$ cat src/rtl/led_pwm_if.sv
// led_pwm_if: LED colour word in, three PWM drives and a period marker out
interface led_pwm_if;
    logic [23:0] i_led_data;
    logic        o_pwm_r;
    logic        o_pwm_g;
    logic        o_pwm_b;
    logic        o_period_start;
    modport master (output i_led_data, input o_pwm_r, o_pwm_g, o_pwm_b, o_period_start);
    modport slave  (input i_led_data, output o_pwm_r, o_pwm_g, o_pwm_b, o_period_start);
endinterface

$ cat src/rtl/led_pwm.sv
// led_pwm: 255-tick RGB PWM with boundary-only duty updates; LED_PWM_FADE_EN makes duties step by 1 per period
module led_pwm #(
    parameter int unsigned PRESCALE_DIV = 4,
    parameter bit          ACTIVE_HIGH  = 1
) (
    input logic      i_clk,
    input logic      i_reset,
    led_pwm_if.slave bus
);
    localparam logic [15:0] PRE_LAST = 16'(PRESCALE_DIV - 1);
    localparam logic        INV      = ~ACTIVE_HIGH;
    logic [15:0] presc;
    logic [7:0]  cnt, duty_r, duty_g, duty_b, nxt_r, nxt_g, nxt_b;
    logic        init, tick, wrap, bnd;
`ifdef LED_PWM_FADE_EN
    function automatic logic [7:0] step(input logic [7:0] d, input logic [7:0] t);
        return t > d ? d + 8'd1 : t < d ? d - 8'd1 : d;
    endfunction
`endif
    always_comb begin
        tick = presc == PRE_LAST;
        wrap = tick && cnt == 8'd254;
        bnd  = wrap || init;
`ifdef LED_PWM_FADE_EN
        nxt_r = step(duty_r, bus.i_led_data[15:8]);
        nxt_g = step(duty_g, bus.i_led_data[23:16]);
        nxt_b = step(duty_b, bus.i_led_data[7:0]);
`else
        nxt_r = bus.i_led_data[15:8];
        nxt_g = bus.i_led_data[23:16];
        nxt_b = bus.i_led_data[7:0];
`endif
    end
    // the first cycle out of reset acts as a boundary: counters hold at 0 while duties load
    always_ff @(posedge i_clk) begin
        if (i_reset) begin
            presc              <= '0;
            cnt                <= '0;
            duty_r             <= '0;
            duty_g             <= '0;
            duty_b             <= '0;
            init               <= 1'b1;
            bus.o_pwm_r        <= INV;
            bus.o_pwm_g        <= INV;
            bus.o_pwm_b        <= INV;
            bus.o_period_start <= 1'b0;
        end else begin
            init  <= 1'b0;
            presc <= init || tick ? '0 : presc + 16'd1;
            cnt   <= init || wrap ? '0 : tick ? cnt + 8'd1 : cnt;
            if (bnd) begin
                duty_r <= nxt_r;
                duty_g <= nxt_g;
                duty_b <= nxt_b;
            end
            bus.o_period_start <= bnd;
            bus.o_pwm_r        <= (cnt < duty_r) ^ INV;
            bus.o_pwm_g        <= (cnt < duty_g) ^ INV;
            bus.o_pwm_b        <= (cnt < duty_b) ^ INV;
        end
    end
endmodule

$ cat src/flat_wrapper.sv
// flat-port wrapper written by rule: the top's interface ports become plain ports
module led_pwm_flat 
#(
    parameter int unsigned PRESCALE_DIV = 4,
    parameter bit          ACTIVE_HIGH  = 1
)
  (i_clk, i_reset, bus_i_led_data, bus_o_pwm_r, bus_o_pwm_g, bus_o_pwm_b, bus_o_period_start);
  led_pwm_if bus_i ();
  input logic i_clk;
  input logic i_reset;
  input wire logic [$bits(bus_i.i_led_data)-1:0] bus_i_led_data;
  output wire logic [$bits(bus_i.o_pwm_r)-1:0] bus_o_pwm_r;
  output wire logic [$bits(bus_i.o_pwm_g)-1:0] bus_o_pwm_g;
  output wire logic [$bits(bus_i.o_pwm_b)-1:0] bus_o_pwm_b;
  output wire logic [$bits(bus_i.o_period_start)-1:0] bus_o_period_start;
  assign bus_i.i_led_data = bus_i_led_data;
  assign bus_o_pwm_r = bus_i.o_pwm_r;
  assign bus_o_pwm_g = bus_i.o_pwm_g;
  assign bus_o_pwm_b = bus_i.o_pwm_b;
  assign bus_o_period_start = bus_i.o_period_start;
  led_pwm #(.PRESCALE_DIV(PRESCALE_DIV), .ACTIVE_HIGH(ACTIVE_HIGH)) u_core (.i_clk(i_clk), .i_reset(i_reset), .bus(bus_i));
endmodule
$ cat config.mk
export PLATFORM = ihp-sg13g2
export DESIGN_NAME = led_pwm_flat
export DESIGN_NICKNAME = d
export VERILOG_FILES = /design/src/rtl/led_pwm_if.sv /design/src/rtl/led_pwm.sv /design/src/flat_wrapper.sv
export SDC_FILE = /design/constraint.sdc
export NUM_CORES = 1
export LEC_CHECK = 0
export BUFFER_PORTS_ARGS = -buffer_cell sg13g2_buf_4
export CAP_MARGIN = 20
export CORE_ASPECT_RATIO = 1.1
export CORE_MARGIN = 20
export CORE_UTILIZATION = 35
export CTS_CLUSTER_SIZE = 4
export DETAILED_ROUTE_END_ITERATION = 6
export PLACE_DENSITY = 0.58
export RECOVER_POWER = 100
export REMOVE_ABC_BUFFERS = 1
export SETUP_SLACK_MARGIN = 0.1
export SLEW_MARGIN = 20
export SYNTH_ARGS = -nofsm -noshare
export SYNTH_HDL_FRONTEND = slang
export SYNTH_SLANG_ARGS = --single-unit
$ cat constraint.sdc
create_clock -name i_clk -period 1.9 [get_ports i_clk]
set_clock_uncertainty 0.05 [all_clocks]
set_input_delay 0.285 -clock i_clk [delete_from_list [all_inputs] [get_ports i_clk]]
set_output_delay 0.285 -clock i_clk [all_outputs]
set_load 0.05 [all_outputs]
==> results.json, run 1 <==
{
  "status": "completed",
  "peakVddDrop_v": 0.003391,
  "cts_hold_buf": 0,
  "ys_ff_latch": 53,
  "via_count": 2104,
  "wl_per_cell_um": 19.54,
  "antenna_found_initial": 0,
  "reg2reg_from": "u_core.presc[4]$_SDFF_PP0_",
  "drive_above_1_share_pct": 8.437,
  "drv_fanout": 0,
  "die-area_mm2": 0.02652,
  "grt_pass1_wl_mm": 12.93,
  "instances_no_fill": 403,
  "syn_area_mm2": 0.005280,
  "path_buf_inv": 1,
  "n_tap_cell": 0,
  "track_usage_pct": 4.326,
  "grt_overflow": 0,
  "r2r_end": "u_core.duty_b[2]$_SDFFE_PP0P_",
  "viasPerCell": 5.221,
  "cts_tree": "built",
  "setup_viol": 0,
  "initialDrtViolationCount": 60,
  "cts_sinks": 53,
  "r2r_setup_slack_ns": 0.29,
  "worst_ep_arrival_time_ns": 1.68,
  "ys_types": 27,
  "grt_max_degree": 9,
  "fin_crit_sh_pct": 84.56,
  "place.port_buffers": 29,
  "min_path_cells": 2,
  "period_minus_slack_ns": 1.607,
  "cellPowerDensity_mw_per_mm2": 354.4,
  "syn_area_per_cell_um2": 17.20,
  "crit_chain": "nor4_1, and4_1, nand4_1, nor2b_1, buf_1, mux2_1",
  "synth_area_leaders": "dfrbpq_1, mux2_1, nor2b_1",
  "num_antenna_cells": 0,
  "clk_latency_ns": 0.23,
  "ant_nets": 0,
  "drc": 0,
  "relSlewSlack_pct": 85.64,
  "finalWeightedCongestion": 0.4899,
  "hp-class": "primary input to register",
  "synth_area_leader_cell": "dfrbpq_1",
  "slowest_delay_ns": 0.28,
  "synthTopCellsByCount": "dfrbpq_1, nor2b_1, nor2_1",
  "crit_required_ns": 1.97,
  "dr.pass1.iters": 4,
  "synthMostInstantiatedCell": "dfrbpq_1",
  "power_leakage_uw": 0.5478,
  "dieWidth_um": 157.1,
  "start_util_pct": 36.29,
  "fillers": 923,
  "ys_seq_area_share_pct": 49.18,
  "nNetsFinal": 428,
  "critPathTopFamily": "simple AND/OR/NAND/NOR gates",
  "synthFlopType": "dfrbpq_1",
  "tns_ns": 0,
  "cts-root-buf": "buf_4",
  "critPathSlowestCell": "and4_1",
  "dp_cells": 391,
  "areaGrowthSynthToFinish_pct": 15.05,
  "slew_viol_final": 0,
  "fmax_mhz": 622.4,
  "yosysTopAreaCellShare_pct": 49.18,
  "first_global_vias": 2249,
  "tightestPinTransition_ns": 0.3601,
  "clk_pin_slew_ns": 0.05,
  "core_mm2": 0.01455,
  "dp_hpwl_mm": 6.192,
  "postCtsSetupRepairBufs": 0,
  "start_kind": "register",
  "post_cts_resized": 0,
  "ios": 30,
  "rsz0062_at_grt": "no",
  "cts_buffer_depth": 2,
  "fp.dieH_um": 168.8,
  "r2r_cells": 6,
  "maxCapViolations": 0,
  "crit_fanout": 8,
  "postSynthCellCount": 307,
  "routed_wl_mm": 7.874,
  "worstSetupPathType": "register to register",
  "min_from": "i_reset",
  "numCtsBuffers": 9,
  "endpoint_kind": "register",
  "worstHoldEndpoint": "u_core.bus.o_period_start$_SDFF_PP0_",
  "htreeDepth": 3,
  "hold_violations": 0,
  "yosys_warnings": 1,
  "num_rows": 33
}
==> where the power goes <==
| part | internal (uW) | total [uW] | switching, uW |
|---|---|---|---|
| combinational | 91.1 | 172 | 81.3 |
| clock | 180 | 417 | 237 |
| sequential | 1550 | 1560 | 14.2 |
| total | 1820 | 2150 | 333 |
==> sequential cells by signal, summed over array words and instances, names as in the netlist <==
register	flops
u_core.presc	16
u_core.bus.o_period_start	1
u_core.bus.o_pwm_g	1
u_core.init	1
u_core.duty_b	8
u_core.bus.o_pwm_r	1
u_core.duty_g	8
u_core.duty_r	8
u_core.bus.o_pwm_b	1
u_core.cnt	8
==> cell usage in the layout, fill, tap and decap left out, types with 11 or more instances in the layout <==
cell | synthesis | layout
nand4_1 | 11 | 11
xor2_1 | 11 | 11
mux2_1 | 24 | 24
buf_1 | 8 | 21
nor2b_1 | 48 | 48
tiehi | 1 | 53
nor2_1 | 38 | 38
o21ai_1 | 14 | 14
nand2_1 | 13 | 13
nand2b_1 | 11 | 11
dfrbpq_1 | 53 | 53
inv_1 | 17 | 20
buf_4 | 0 | 33
==> through the flow <==
step	hold slack [ns]	total power, uW	instance area, um^2	util (%)	setup slack, ns
finish	0.2179	2153	6075	41.75	0.2933
global route	0.2223	2234	6075	41.75	0.1571
CTS	0.1414	2186	6122	42.08	0.3156
detailed placement	0.2547	1765	5975	41.07	0.3415
global placement	0.2573	1764	5975	41.07	0.3428
floorplan	0.2275	1695	5438	-	0.1200
==> worst max-delay path by stage <==
stage | to | slack (ns) | cells past startpoint | start
after global routing | u_core.duty_b[2]$_SDFFE_PP0P_ | 0.16 | 6 | u_core.presc[4]$_SDFF_PP0_
after CTS | u_core.duty_b[2]$_SDFFE_PP0P_ | 0.32 | 6 | u_core.presc[4]$_SDFF_PP0_
final | u_core.duty_b[2]$_SDFFE_PP0P_ | 0.29 | 6 | u_core.presc[4]$_SDFF_PP0_
after floorplan | u_core.duty_b[0]$_SDFFE_PP0P_ | 0.12 | 5 | u_core.cnt[1]$_SDFFE_PP0P_
after detailed placement | u_core.duty_b[2]$_SDFFE_PP0P_ | 0.34 | 6 | u_core.presc[4]$_SDFF_PP0_
after global placement | u_core.duty_b[1]$_SDFFE_PP0P_ | 0.34 | 6 | u_core.presc[2]$_SDFF_PP0_
==> cell type report <==
cell class | count | area, um^2 | area share [%]
Sequential cell | 53 | 2596 | 42.74
Clock buffer | 9 | 130.6 | 2.151
Tie cell | 53 | 384.7 | 6.332
Inverter | 17 | 92.53 | 1.523
Timing Repair Buffer | 45 | 500.8 | 8.244
Multi-Input combinational cell | 223 | 2353 | 38.74
Clock inverter | 3 | 16.33 | 0.2688
==> kinds of logic after synthesis <==
logic type | after synthesis | share of synthesized area (%)
AND/OR/NAND/NOR | 148 | 25.12
flip-flops | 53 | 49.18
AO/OA/AOI/OAI | 32 | 6.182
buffers and inverters | 30 | 5.911
multiplexers | 24 | 8.248
XOR/XNOR | 19 | 5.224
other | 1 | 0.1375
==> layer usage <==
layer   track usage [%]  share of wire [%]  wire length [um]
Metal3            7.166                 44              3459
Metal5                0                  0                 0
Metal4                0                3.1               246
Metal2            10.46                 53              4168
==> worst register-to-register path: stages (launching register included) <==
cell and delay [ns]:
dfrbpq_1 0.23, nor4_1 0.18, and4_1 0.28, nand4_1 0.19, nor2b_1 0.18, buf_1 0.21, mux2_1 0.17
(Power assumes the default switching activity.)
==> inputs of run 2 (changes only) <==
ABC_AREA = 1   (was unset)
PLACE_DENSITY = 0.6   (was 0.58)
clock period = 1.4 ns   (was 1.9 ns; I/O delays follow)
==> results.json, run 2 <==
{
  "status": "finished, violations left",
  "violations": "negative setup slack",
  "first_global_vias": 2220,
  "relSlewSlack_pct": 91.16,
  "hp-class": "primary input to register",
  "synth_comb_area_leader": "simple AND/OR/NAND/NOR gates",
  "ios": 30,
  "reg2reg_from": "u_core.presc[0]$_SDFF_PP0_",
  "critPathSlowestCell": "dfrbpq_2",
  "fin_ws_ns": -0.01859,
  "synth_xor_area_share_pct": 0.3151,
  "tightestPinTransition_ns": 0.2216,
  "cts_hold_buf": 0,
  "p_int_uw": 2459,
  "initialDrtViolationCount": 144,
  "dr.pass1.iters": 4,
  "setup_viol": 3,
  "start_kind": "register",
  "power.share.clock_pct": 19.7,
  "syn_area_per_cell_um2": 15.62,
  "fmax_mhz": 704.9,
  "period_minus_slack_ns": 1.419,
  "worst_ep_arrival_time_ns": 1.48,
  "start_util_pct": 36.08,
  "synthTopCellsByCount": "dfrbpq_1, inv_1, nand2_1",
  "min_path_cells": 3,
  "antenna_found_initial": 0,
  "clk_pin_slew_ns": 0.05,
  "cts_tree": "built",
  "design_area_mm2": 0.006552,
  "fillers": 746,
  "clk_latency_ns": 0.23,
  "hold_violations": 0,
  "ant_nets": 0,
  "dieWidth_um": 149.4,
  "synth-simple-area-share_pct": 22.26,
  "cellPowerDensity_mw_per_mm2": 447.5,
  "ys_seq_area_share_pct": 56.37,
  "fin_crit_sh_pct": 101.3,
  "finalWeightedCongestion": 0.4735,
  "worstHoldEndpoint": "u_core.duty_r[1]$_SDFFE_PP0P_",
  "power_leakage_uw": 0.4224,
  "ys_ff_latch": 53,
  "via_count": 2220,
  "pwr-share-comb_pct": 8.2,
  "worstSetupStartpoint": "u_core.presc[0]$_SDFF_PP0_",
  "p_sw_share_pct": 16.13,
  "synth_compound_area_share_pct": 12.83,
  "crit_chain": "nand2_2, buf_1, buf_2, nor2_2, inv_2, nor2_2, nand4_1, buf_2, nor3_2, nand2_2, buf_1, nor4_1, nor3_1",
  "layout_commonest_cell": "tiehi",
  "peakVddDrop_v": 0.004392,
  "drive_above_1_share_pct": 30.54,
  "yosys_warnings": 1,
  "num_rows": 31,
  "syn_area_mm2": 0.004607,
  "path_buf_inv": 5,
  "hold_ws_ns": 0.07934,
  "areaGrowthSynthToFinish_pct": 42.22,
  "synthMostInstantiatedCell": "dfrbpq_1",
  "cts_sinks": 53,
  "routed_wl_mm": 8.491,
  "drv_fanout": 0,
  "crit_fanout": 4,
  "place.port_buffers": 29,
  "largest_reg_flops": 16,
  "cts-root-buf": "buf_4",
  "nNetsFinal": 467,
  "fp.dieH_um": 160.3,
  "htreeDepth": 3,
  "synthFlopType": "dfrbpq_1",
  "r2r_cells": 13,
  "cts_buffer_depth": 2,
  "place_area_mm2": 0.005668,
  "worstSetupPathType": "register to register",
  "rsz0062_at_grt": "yes",
  "final_cell_mix": "tiehi, dfrbpq_1, inv_1",
  "wl_per_cell_um": 19.21,
  "dp_hpwl_mm": 6.202,
  "ys_types": 25,
  "regMostFlops": "u_core.presc",
  "regArea_mm2": 0.002600,
  "multi_input_area_mm2": 0.001949,
  "core_mm2": 0.01277,
  "grt_max_degree": 9,
  "tns_ns": -0.02702,
  "numCtsBuffers": 9,
  "r2r_end": "u_core.cnt[5]$_SDFFE_PP0P_",
  "postSynthCellCount": 295,
  "viasPerCell": 5.023,
  "die-area_mm2": 0.02395,
  "power_switching_uw": 472.9,
  "track_usage_pct": 4.958,
  "maxCapViolations": 0,
  "critPathTopFamily": "simple AND/OR/NAND/NOR gates",
  "yosysTopAreaCellShare_pct": 56.37,
  "slowest_delay_ns": 0.20,
  "endpoint_kind": "register",
  "n_tap_cell": 0,
  "r2r_setup_slack_ns": -0.02,
  "grt_overflow": 0,
  "seqPwrFrac_pct": 72.1,
  "drc": 0,
  "synth_mux_area_share_pct": 0,
  "slew_viol_final": 0,
  "grt_pass1_wl_mm": 13.47,
  "num_antenna_cells": 0,
  "synth_area_leader_cell": "dfrbpq_1",
  "crit_required_ns": 1.46,
  "synth_area_leaders": "dfrbpq_1, nand2_1, o21ai_1",
  "min_from": "bus_i_led_data[9]"
}
-- run 2: cell count changes after synthesis, sizes merged, moves of 12 or more --
cell / delta
a22oi: +12
inv: +35
mux2: -24
nand2: +32
nor2b: -45
nor3: +21
o21ai: +19
-- run 2: area by class of cell --
cell class / instances / area share (%)
repair buffers: 90 / 17.78
clock buffers: 9 / 1.994
clock inverters: 3 / 0.2492
flip-flops and latches: 53 / 39.68
inverters: 52 / 4.680
multi-input cells: 182 / 29.74
tie cells: 53 / 5.871
-- run 2: power groups by stage --
stage	combinational [uW]	clock [uW]	sequential (uW)
6_report	240	578	2110
5_1_grt	263	661	2110
4_1_cts	224	609	2110
3_5_place_dp	191	0	2140
3_3_place_gp	189	0	2140
2_1_floorplan	78.9	0	2150
-- run 2: tightest hold or removal path, stage by stage --
cell	delay [ns]
buf_4	0.06
nand2_2	0.03
o21ai_1	0.04
-- run 2: worst max path at each step --
stage,cells past startpoint,endpoint,slack [ns]
after detailed placement,10,u_core.duty_r[2]$_SDFFE_PP0P_,-0.08
after global routing,12,u_core.duty_r[2]$_SDFFE_PP0P_,-0.13
after floorplan,7,u_core.cnt[4]$_SDFFE_PP0P_,-0.07
after global placement,10,u_core.cnt[5]$_SDFFE_PP0P_,-0.02
after CTS,10,u_core.presc[15]$_SDFF_PP0_,0.003
final,13,u_core.cnt[5]$_SDFFE_PP0P_,-0.02
-- run 2: timing repair --
action	in CTS	in global routing
setup buffers	9	14
endpoints found under the setup margin	45	50
pin swaps	3	15
gates resized for setup	44	60
-- run 2: logic make-up (layout without fill, tap and decap cells) --
kind of cell           after synthesis  in the layout
XOR/XNOR                             1              1
AND/OR/NAND/NOR                    121            121
buffers and inverters               59            154
AO/OA/AOI/OAI                       60             60
other                                1             53
flip-flops                          53             53
-- run 2: metrics by stage --
| stage | total power, uW | utilization [%] | setup WS (ns) | cells |
|---|---|---|---|---|
| floorplan | 2234 | - | -0.06798 | 340 |
| global placement | 2332 | 44.39 | -0.02265 | 407 |
| detailed placement | 2334 | 44.39 | -0.07683 | 407 |
| CTS | 2946 | 48.25 | 0.003485 | 428 |
| global route | 3038 | 51.31 | -0.1252 | 442 |
| finish | 2932 | 51.31 | -0.01859 | 442 |
-- run 2: layer usage --
| layer | routed length [um] | part of all wire, % | up-vias | GRT usage [%] |
|---|---|---|---|---|
| Metal4 | 97 | 1.1 | 0 | 0 |
| Metal3 | 3474 | 41 | 19 | 7.441 |
| Metal5 | 0 | 0 | - | 0 |
| Metal2 | 4918 | 58 | 939 | 12.97 |
| Metal1 | - | - | 1262 | - |
==> inputs of run 3 (changes only) <==
RECOVER_POWER = 50   (was 100)
==> results.json, run 3 (synthesis results as in run 2) <==
{
  "dr.pass1.iters": 4,
  "cts-root-buf": "buf_4",
  "grt_max_degree": 9,
  "hp-class": "primary input to register",
  "power.share.clock_pct": 19.7,
  "p_sw_share_pct": 16.15,
  "min_from": "bus_i_led_data[9]",
  "dp_cells": 407,
  "final_cell_mix": "tiehi, dfrbpq_1, inv_1",
  "fin_ws_ns": -0.02002,
  "tightestPinTransition_ns": 0.2216,
  "n_tap_cell": 0,
  "clk_pin_slew_ns": 0.05,
  "ant_nets": 0,
  "fmax_mhz": 704.2,
  "cts_hold_buf": 0,
  "cts_sinks": 53,
  "via_count": 2223,
  "slowest_delay_ns": 0.20,
  "reg2reg_from": "u_core.presc[0]$_SDFF_PP0_",
  "grt_pass1_wl_mm": 13.47,
  "crit_fanout": 4,
  "place_area_mm2": 0.005668,
  "drv_fanout": 0,
  "slew_viol_final": 0,
  "drive_above_1_share_pct": 31.00,
  "track_usage_pct": 4.958,
  "layout_commonest_cell": "tiehi",
  "dp_hpwl_mm": 6.202,
  "nNetsFinal": 467,
  "largest_reg_flops": 16,
  "p_int_uw": 2460,
  "power_switching_uw": 474.1,
  "first_global_vias": 2220,
  "power_leakage_uw": 0.4217,
  "instances_no_fill": 442,
  "areaGrowthSynthToFinish_pct": 42.58,
  "peakVddDrop_v": 0.004433,
  "critPathSlowestCell": "dfrbpq_2",
  "start_util_pct": 36.08,
  "violations": "negative setup slack",
  "clk_latency_ns": 0.23,
  "design_area_mm2": 0.006568,
  "grt-busiest-layer": "Metal2",
  "num_antenna_cells": 0,
  "path_buf_inv": 5,
  "rsz0062_at_grt": "yes",
  "grtUsagemetal3_pct": 7.441,
  "endpoint_kind": "register",
  "htreeDepth": 3,
  "start_kind": "register",
  "crit_required_ns": 1.46,
  "ios": 30,
  "finalWeightedCongestion": 0.4735,
  "initialDrtViolationCount": 132,
  "regMostFlops": "u_core.presc",
  "die-area_mm2": 0.02395,
  "r2r_end": "u_core.cnt[5]$_SDFFE_PP0P_",
  "core_mm2": 0.01277,
  "numCtsBuffers": 9,
  "viasPerCell": 5.029,
  "cellPowerDensity_mw_per_mm2": 446.8,
  "grt.metal4_usage_pct": 0,
  "worst_ep_arrival_time_ns": 1.48,
  "dieWidth_um": 149.4,
  "critPathTopFamily": "simple AND/OR/NAND/NOR gates",
  "crit_chain": "nand2_2, buf_1, buf_2, nor2_2, inv_2, nor2_2, nand4_1, buf_2, nor3_2, nand2_2, buf_1, nor4_1, nor3_1",
  "antenna_found_initial": 0,
  "fin_crit_sh_pct": 101.4,
  "grt_overflow": 0,
  "cts_tree": "built",
  "status": "finished, violations left",
  "num_rows": 31,
  "fp.dieH_um": 160.3,
  "hold_violations": 0,
  "cts_buffer_depth": 2,
  "place.port_buffers": 29,
  "pwr-share-comb_pct": 8.2,
  "worstHoldEndpoint": "u_core.duty_r[1]$_SDFFE_PP0P_",
  "min_path_cells": 3,
  "r2r_setup_slack_ns": -0.02,
  "r2r_cells": 13,
  "setup_viol": 2,
  "metal2_usage_pct": 12.97,
  "seqPwrFrac_pct": 72.0,
  "routed_wl_mm": 8.470,
  "wl_per_cell_um": 19.16,
  "drc": 0,
  "worstSetupPathType": "register to register",
  "relSlewSlack_pct": 91.16,
  "maxCapViolations": 0,
  "period_minus_slack_ns": 1.420
}
## run 3: routing by layer
layer | wire length [um] | up-vias
Metal4 | 110 | 2
Metal5 | 13 | -
Metal3 | 3449 | 27
Metal2 | 4896 | 931
Metal1 | - | 1263
## run 3: worst max path at each step
stage / slack, ns / start / end / cells past startpoint
floorplan: -0.07 / u_core.presc[0]$_SDFF_PP0_ / u_core.cnt[4]$_SDFFE_PP0P_ / 7
global placement: -0.02 / u_core.presc[0]$_SDFF_PP0_ / u_core.cnt[5]$_SDFFE_PP0P_ / 10
detailed placement: -0.08 / u_core.presc[3]$_SDFF_PP0_ / u_core.duty_r[2]$_SDFFE_PP0P_ / 10
CTS: 0.003 / u_core.presc[0]$_SDFF_PP0_ / u_core.presc[15]$_SDFF_PP0_ / 10
global route: -0.12 / u_core.presc[0]$_SDFF_PP0_ / u_core.cnt[5]$_SDFFE_PP0P_ / 13
finish: -0.02 / u_core.presc[0]$_SDFF_PP0_ / u_core.cnt[5]$_SDFFE_PP0P_ / 13
## run 3: power by group through the flow
stage / clock (uW) / sequential, uW / combinational, uW
after global placement: 0 / 2140 / 189
after floorplan: 0 / 2150 / 78.9
after global routing: 661 / 2110 / 265
final: 579 / 2110 / 242
after detailed placement: 0 / 2140 / 191
after CTS: 609 / 2110 / 224
## run 3: layout make-up
type                    count  area [um^2]
flip-flops and latches     53         2600
fillers                   744         6200
inverters                  52        306.6
clock buffers               9        130.6
tie cells                  53        384.7
multi-input cells         182         1954
repair buffers             90         1176
clock inverters             3        16.33
## run 3: worst reg2reg max path, stage by stage, from the launching register on
cell	delay, ns
dfrbpq_2	0.20
nand2_2	0.05
buf_1	0.08
buf_2	0.08
nor2_2	0.07
inv_2	0.04
nor2_2	0.05
nand4_1	0.09
buf_2	0.11
nor3_2	0.09
nand2_2	0.12
buf_1	0.09
nor4_1	0.11
nor3_1	0.07
## run 3: stage by stage
stage | hold WS [ns] | total power (uW) | utilization, % | setup slack (ns) | setup TNS, ns
after global routing | 0.04790 | 3040 | 51.44 | -0.1230 | -3.161
after CTS | 0.03464 | 2946 | 48.25 | 0.003485 | 0
after detailed placement | 0.2393 | 2334 | 44.39 | -0.07683 | -1.348
final | 0.07986 | 2935 | 51.44 | -0.02002 | -0.02617
after floorplan | 0.1922 | 2234 | - | -0.06798 | -1.391
after global placement | 0.2401 | 2332 | 44.39 | -0.02265 | -0.2074
## run 3: repair_timing
action / in CTS / in global routing
setup buffers: 9 / 14
resized for setup: 44 / 60
endpoints found under the setup margin: 45 / 50
pin swaps: 3 / 15
